[src/rtl/pwm_meas.sv]
// PWM measurement: samples `in` on each cke step and reports high time and
// period (in steps) after every complete rising-to-rising cycle.
module pwm_meas #(
  parameter int unsigned width = 16,
  parameter logic        init  = 1'b0
) (
  input  logic             clk,
  input  logic             rst,
  input  logic             cke,
  input  logic             in,
  output logic [width-1:0] high_cnt,
  output logic [width-1:0] period_cnt,
  output logic             valid,
  output logic             stuck
);

  localparam logic [1:0] SYNC = 2'd0;
  localparam logic [1:0] HIGH = 2'd1;
  localparam logic [1:0] LOW  = 2'd2;

  localparam logic [width-1:0] CNT_MAX = '1;
  localparam logic [width-1:0] CNT_ONE = width'(1);

  logic [1:0]       state_q, state_d;
  logic [width-1:0] cnt_q, cnt_d;
  logic [width-1:0] hcnt_q, hcnt_d;
  logic [width-1:0] high_cnt_q, high_cnt_d;
  logic [width-1:0] period_cnt_q, period_cnt_d;
  logic             valid_q, valid_d;
  logic             stuck_q, stuck_d;
  logic             last_q, last_d;

  logic             rise;
  logic             fall;
  logic             cnt_at_max;
  logic [width-1:0] cnt_inc;

  assign rise       = cke & in & ~last_q;
  assign fall       = cke & ~in & last_q;
  assign cnt_at_max = (cnt_q == CNT_MAX);
  // A fall landing exactly on the maximum count must not wrap the counter;
  // the following no-edge LOW sample then flags stuck.
  assign cnt_inc    = cnt_at_max ? cnt_q : cnt_q + CNT_ONE;

  always_comb begin
    state_d      = state_q;
    cnt_d        = cnt_q;
    hcnt_d       = hcnt_q;
    high_cnt_d   = high_cnt_q;
    period_cnt_d = period_cnt_q;
    valid_d      = 1'b0;
    stuck_d      = stuck_q;
    last_d       = cke ? in : last_q;

    if (cke) begin
      case (state_q)
        SYNC: begin
          if (rise) begin
            state_d = HIGH;
            cnt_d   = CNT_ONE;
          end
        end
        HIGH: begin
          if (fall) begin
            state_d = LOW;
            hcnt_d  = cnt_q;
            cnt_d   = cnt_inc;
          end else if (cnt_at_max) begin
            state_d = SYNC;
            stuck_d = 1'b1;
          end else begin
            cnt_d = cnt_inc;
          end
        end
        LOW: begin
          if (rise) begin
            state_d      = HIGH;
            high_cnt_d   = hcnt_q;
            period_cnt_d = cnt_q;
            valid_d      = 1'b1;
            stuck_d      = 1'b0;
            cnt_d        = CNT_ONE;
          end else if (cnt_at_max) begin
            state_d = SYNC;
            stuck_d = 1'b1;
          end else begin
            cnt_d = cnt_inc;
          end
        end
        default: state_d = SYNC;
      endcase
    end
  end

  always_ff @(posedge clk) begin
    if (rst) begin
      state_q      <= SYNC;
      cnt_q        <= '0;
      hcnt_q       <= '0;
      high_cnt_q   <= '0;
      period_cnt_q <= '0;
      valid_q      <= 1'b0;
      stuck_q      <= 1'b0;
      last_q       <= init;
    end else begin
      state_q      <= state_d;
      cnt_q        <= cnt_d;
      hcnt_q       <= hcnt_d;
      high_cnt_q   <= high_cnt_d;
      period_cnt_q <= period_cnt_d;
      valid_q      <= valid_d;
      stuck_q      <= stuck_d;
      last_q       <= last_d;
    end
  end

  assign high_cnt   = high_cnt_q;
  assign period_cnt = period_cnt_q;
  assign valid      = valid_q;
  assign stuck      = stuck_q;

endmodule

[config.mk]
export PLATFORM = asap7
export DESIGN_NAME = pwm_meas
export DESIGN_NICKNAME = d
export VERILOG_FILES = /design/src/rtl/pwm_meas.sv
export SDC_FILE = /design/constraint.sdc
export NUM_CORES = 1
export LEC_CHECK = 0
export CAP_MARGIN = 5
export CORE_MARGIN = 1
export CORE_UTILIZATION = 50
export CORNER = BC
export CTS_CLUSTER_DIAMETER = 50
export DETAILED_ROUTE_END_ITERATION = 8
export DONT_BUFFER_PORTS = 1
export PLACE_DENSITY = 0.75
export SYNTH_ARGS = -nofsm -noshare
export SYNTH_HDL_FRONTEND = slang
export SYNTH_SLANG_ARGS = --single-unit
[constraint.sdc]
# times in ps, capacitances in fF
create_clock -name clk -period 610 [get_ports clk]
set_input_delay 61 -clock clk [delete_from_list [all_inputs] [get_ports clk]]
set_output_delay 61 -clock clk [all_outputs]
set_load 3 [all_outputs]
Yosys cells after proc, flatten, opt, wreduce, memory -nomap -nowiden
Index checks and enable logic that the tools add are counted.
{"block": "word_totals", "ff_bits": 69, "word_cells": 47}
{"block": "classes", "reduce_logical": 9, "bitwise_logic": 8, "add_sub_neg": 1, "muxes": 16, "eq_ne": 5}
{"operator": "$mux 16", "count": 5}
{"operator": "$pmux 16 s3", "count": 1}
{"operator": "$add 16x1->16 const B", "count": 1}
{"operator": "$eq 16x16->1 const B", "count": 1}
{"operator": "$reduce_and 3->1", "count": 4}
{"operator": "$mux 2", "count": 4}
{"operator": "$pmux 2 s3", "count": 1}
{"operator": "$and 1x1->1", "count": 4}
{"operator": "$mux 1", "count": 4}
{"operator": "$ne 2x2->1 const B", "count": 2}
{"operator": "$not 1->1", "count": 4}
{"operator": "$reduce_bool 3->1", "count": 1}
{"operator": "$reduce_or 3->1", "count": 1}
{"operator": "$eq 2x1->1 const B", "count": 1}
{"operator": "$eq 2x2->1 const B", "count": 1}
{"operator": "$logic_not 2->1", "count": 1}
{"operator": "$pmux 1 s2", "count": 1}
{"operator": "$reduce_and 2->1", "count": 1}
{"operator": "$reduce_bool 2->1", "count": 1}

Logic depth before layout (Yosys ltp)
{"block": "depth", "depth_word": 5, "depth_mapped": 7, "mapped_depth_nobuf": 5}

Worst setup path before layout
OpenSTA, ideal clock, no wires.
{"block": "synth_timing", "path_type": "input to register", "from": "in cke", "to": "reg hcnt_q[13]", "setup_time_ps": 15.2, "setup_slack_ps": 401.9, "t_arrival_ps": 192.9, "path_buffers": 3, "cell_stages": 7, "required_ps": 594.8, "cell_sequence": "BUFx3 -> INVx1 -> OR5x1 -> BUFx3 -> BUFx2 -> NAND2x1 -> OA211x2"}
{"block": "synth_via", "elab_chain_len": 3}
{"item": "from (decl)", "line": "9", "text": "input logic cke,"}
{"item": "$and 1x1->1 (2 in series)", "line": "39", "text": "assign fall = cke & ~in & last_q;"}
{"item": "$reduce_and 3->1 (no line) *"}
{"item": "to (signal assigned)", "line": "108", "text": "hcnt_q <= hcnt_d;"}
{"item": "to (decl)", "line": "26", "text": "logic [width-1:0] hcnt_q, hcnt_d;"}
Every way passes the cells marked *; elsewhere a longest branch is shown, timed or not.
A chain may end at the register's enable or synchronous reset.

Final worst setup path
{"block": "layout_timing", "from": "reg state_q[1]", "to": "reg period_cnt_q[3] (netlist: period_cnt[3])"}
{"block": "layout_via", "elab_chain_len": 2}
{"item": "from (decl)", "line": "24", "text": "logic [1:0] state_q, state_d;"}
{"item": "from (signal assigned)", "line": "106", "text": "state_q <= state_d;"}
{"item": "$eq 2x2->1", "line": "56", "text": "case (state_q)"}
{"item": "$reduce_and 3->1 (no line)"}
{"item": "to (signal assigned)", "line": "110", "text": "period_cnt_q <= period_cnt_d;"}
{"item": "to (decl)", "line": "28", "text": "logic [width-1:0] period_cnt_q, period_cnt_d;"}
No other way between the ends.

==> metrics.md <==
| Metric | Value |
|---|---|
| Slew @ Worst Pin | `212 ps` |
| GRT Util Overall | `7.00%` |
| Top_reg_cell synth | `DFFHQNx1` |
| HP Class | `in -> reg` |
| YS warnings | `1` |
| M3 global-route usage | `12.5%` |
| Pre-CTS setup slack | `354 ps` |
| Comb power frac | `3.8%` |
| CTS Buffer Depth | `2` |
| Post-Syn Area | `41.5 sq um` |
| GP Congestion | `0.514` |
| Die height | `11.1 um` |
| Initial core utilization | `51.3%` |
| Via count | `2456` |
| Yosys reg bits | `69` |
| Compound-gate portion of the synthesized area | `21.7%` |
| Sw Share | `22.4%` |
| XOR/XNOR Fraction of Synth Area | `3.24%` |
| DRT iter0 DRCs | `63` |
| RSZ-0062 raised after global routing | `false` |
| Simple-gate share of the synthesized area | `16.9%` |
| Hold_buf cts | `0` |
| Clk root buf | `BUFx2` |
| P_sw | `0.0752 mW` |
| Int Power | `0.260 mW` |
| Adder-cell share of the synthesized area | `0%` |
| # diodes | `0` |
| Min Hold Slack | `14.4 ps` |
| Die ar. | `123 sq um` |
| Rel. slew slack | `33.7%` |
| Die width | `11.1 um` |
| Post-Syn Instances | `296` |
| Core area | `80.8 sq um` |
| Ports | `38` |
| Outcome | `complete, no violations` |
| Synth cell types | `33` |
| Clock Power Share | `44.5%` |
| Fraction of layout instances using a drive strength above 1 | `23.4%` |
| CTS-repair resized insts | `0` |
| CTS clock-pin slew for the worst setup and hold paths | `27 ps` |
| Routed WL per cell | `1.86 um` |
| Count of final hold-check violations | `0` |
| Max-slew violations | `0` |
| Lkg Pwr | `25.5 nW` |
| Nets | `294` |
| Pwr/cell area | `7600 nW/um^2` |
| Via/cell ratio | `6.80` |
| TritonRoute pass-1 iters | `3` |
| Largest net degree at the start of global routing | `34` |
| Critical Path Fanout Max | `17` |
| Type of origin of the critical path | `register` |
| Layout fillers | `410` |
| Max-cap viol count | `0` |
| Final setup viols | `0` |
| Fmax | `3.90 GHz` |
| CTS buffer count | `9` |
| I/O Buffers | `0` |
| Total Wirelength | `673 um` |
| Vias in the first global route | `2224` |
| Clk_skew | `3.87 ps` |
| Reg power frac | `51.6%` |
| Worst Path Arrival | `295 ps` |
| Min Tclk post-route | `257 ps` |
| Max IR drop VDD | `1.72 mV` |
| Fin worst setup slack | `353 ps` |
| Sequential fraction of the synthesis area | `48.5%` |
| Asr flop ratio synth | `0%` |
| Final ANT Viol Nets | `0` |
| WP data required | `648 ps` |
| M4 usage | `2.86%` |
| CP Capture Type | `register` |
| First-pass GRT wire length | `1.09 mm` |
| Pwr Total | `0.335 mW` |
| GR Overflow Total | `0` |
| Setup Fix Bufs, Post-CTS | `0` |
| Rows | `33` |
| TritonCTS clock tree | `built` |
| Largest family of logic cells by synthesized area | `compound AO/OA/AOI/OAI gates` |
| H-tree levels | `3` |
| CTS sink cnt | `69` |
| Syn avg cell area | `0.140 sq um` |
| Worst skew pair latency | `47 ps` |
| Post-detailed-route DRC marker count | `0` |
| GRT Max-Usage Layer | `M2` |
| Layout area overhead | `6.47%` |
| Final worst path period share | `42.1%` |
| WS Path Type | `reg -> reg` |
| GR Util M2 | `16.6%` |
| Final setup TNS | `0 ps` |
| Post-DP HPWL | `479 um` |
| Syn_nets | `300` |
sequential cells by signal (all words and copies together) (netlist names):
register and count:
high_cnt 16, state_q 2, stuck 1, cnt_q 16, hcnt_q 16, valid 1
last_q 1, period_cnt 16
metal layers:
metal	wire length, um	share of wire, %
M2	283	42
M3	299	44
M4	63	9.4
M5	27	4.0
M6	0	0
M7	0	0
cell type report:
type	count	area (sq um)	share of cell area [%]
Clock buffer	14	2.00	4.53
Clock inverter	2	0.175	0.396
Inverter	58	2.57	5.81
Multi-Input combinational cell	152	17.4	39.3
Sequential cell	69	20.1	45.6
Tap cell	66	1.92	4.36
through the flow:
stage          instances  instance area [sq um]  utilization (%)
2_1_floorplan        296                   41.5                -
4_1_cts              361                   44.1             54.6
3_3_place_gp         345                   42.0             51.9
3_5_place_dp         345                   42.0             51.9
6_report             361                   44.1             54.6
5_1_grt              361                   44.1             54.6
kinds of logic after synthesis:
logic type                after synthesis
buffers and inverters                  75
AOI/OAI and AO/OA                      72
DFF                                    69
and+or+nand+nor                        72
xor gates and xnor gates                8
worst max-delay path, cell delays in order, from the launching register on:
cell and delay [ps]:
DFFHQNx1 55, INVx1 16, AND2x2 22, AO21x1 69
INVx2 51, AO22x1 29
worst paths after layout:
check / startpoint / slack, ps / endpoint / cells past startpoint
setup / recovery: state_q[1]$_SDFFE_PP0P_ / 353 / period_cnt[3]$_SDFFE_PP0P_ / 5
setup reg to reg: state_q[1]$_SDFFE_PP0P_ / 353 / period_cnt[3]$_SDFFE_PP0P_ / 5
hold / removal: rst / 14 / state_q[1]$_SDFFE_PP0P_ / 2
hold reg to reg: hcnt_q[9]$_SDFFE_PP0P_ / 35 / high_cnt[9]$_SDFFE_PP0P_ / 1
synth_stat cells (5+ instances only):
library cell | count | share of area (%)
OAI22x1 | 16 | 5.6
OR4x1 | 5 | 1.2
OA21x2 | 6 | 1.5
OR3x1 | 5 | 1.1
DFFHQNx1 | 69 | 49
AND3x1 | 9 | 1.9
AO22x1 | 16 | 5.1
INVx1 | 56 | 5.9
BUFx3 | 7 | 1.5
OA211x2 | 21 | 5.9
BUFx2 | 9 | 1.6
AND2x2 | 11 | 2.3
NAND2x1 | 22 | 4.6
cell usage in the layout (no fill, tap or decap), types with 2 or more instances in the layout:
master,count
AND2x2,11
XNOR2x1,4
BUFx24,2
AOI21x1,3
AND4x2,2
OA21x2,6
DFFHQNx1,69
XNOR2x2,4
AO22x1,16
INVx1,56
OR4x1,5
OAI22x1,16
OA211x2,21
BUFx2,9
BUFx4f,2
INVx2,2
OR4x2,2
AO21x1,4
OR5x1,4
OR3x1,5
AOI211x1,2
NAND3x1,2
AND3x1,9
NOR2x1,4
OAI21x1,3
NAND2x1,22
power groups by stage:
stage / sequential, mW / clock, mW / combinational, mW
floorplan: 0.179 / 0 / 0.0139
global placement: 0.180 / 0 / 0.0127
detailed placement: 0.180 / 0 / 0.0128
CTS: 0.173 / 0.150 / 0.0129
global route: 0.173 / 0.156 / 0.0135
finish: 0.173 / 0.149 / 0.0129
No activity file was read; power rests on OpenSTA's default activity.
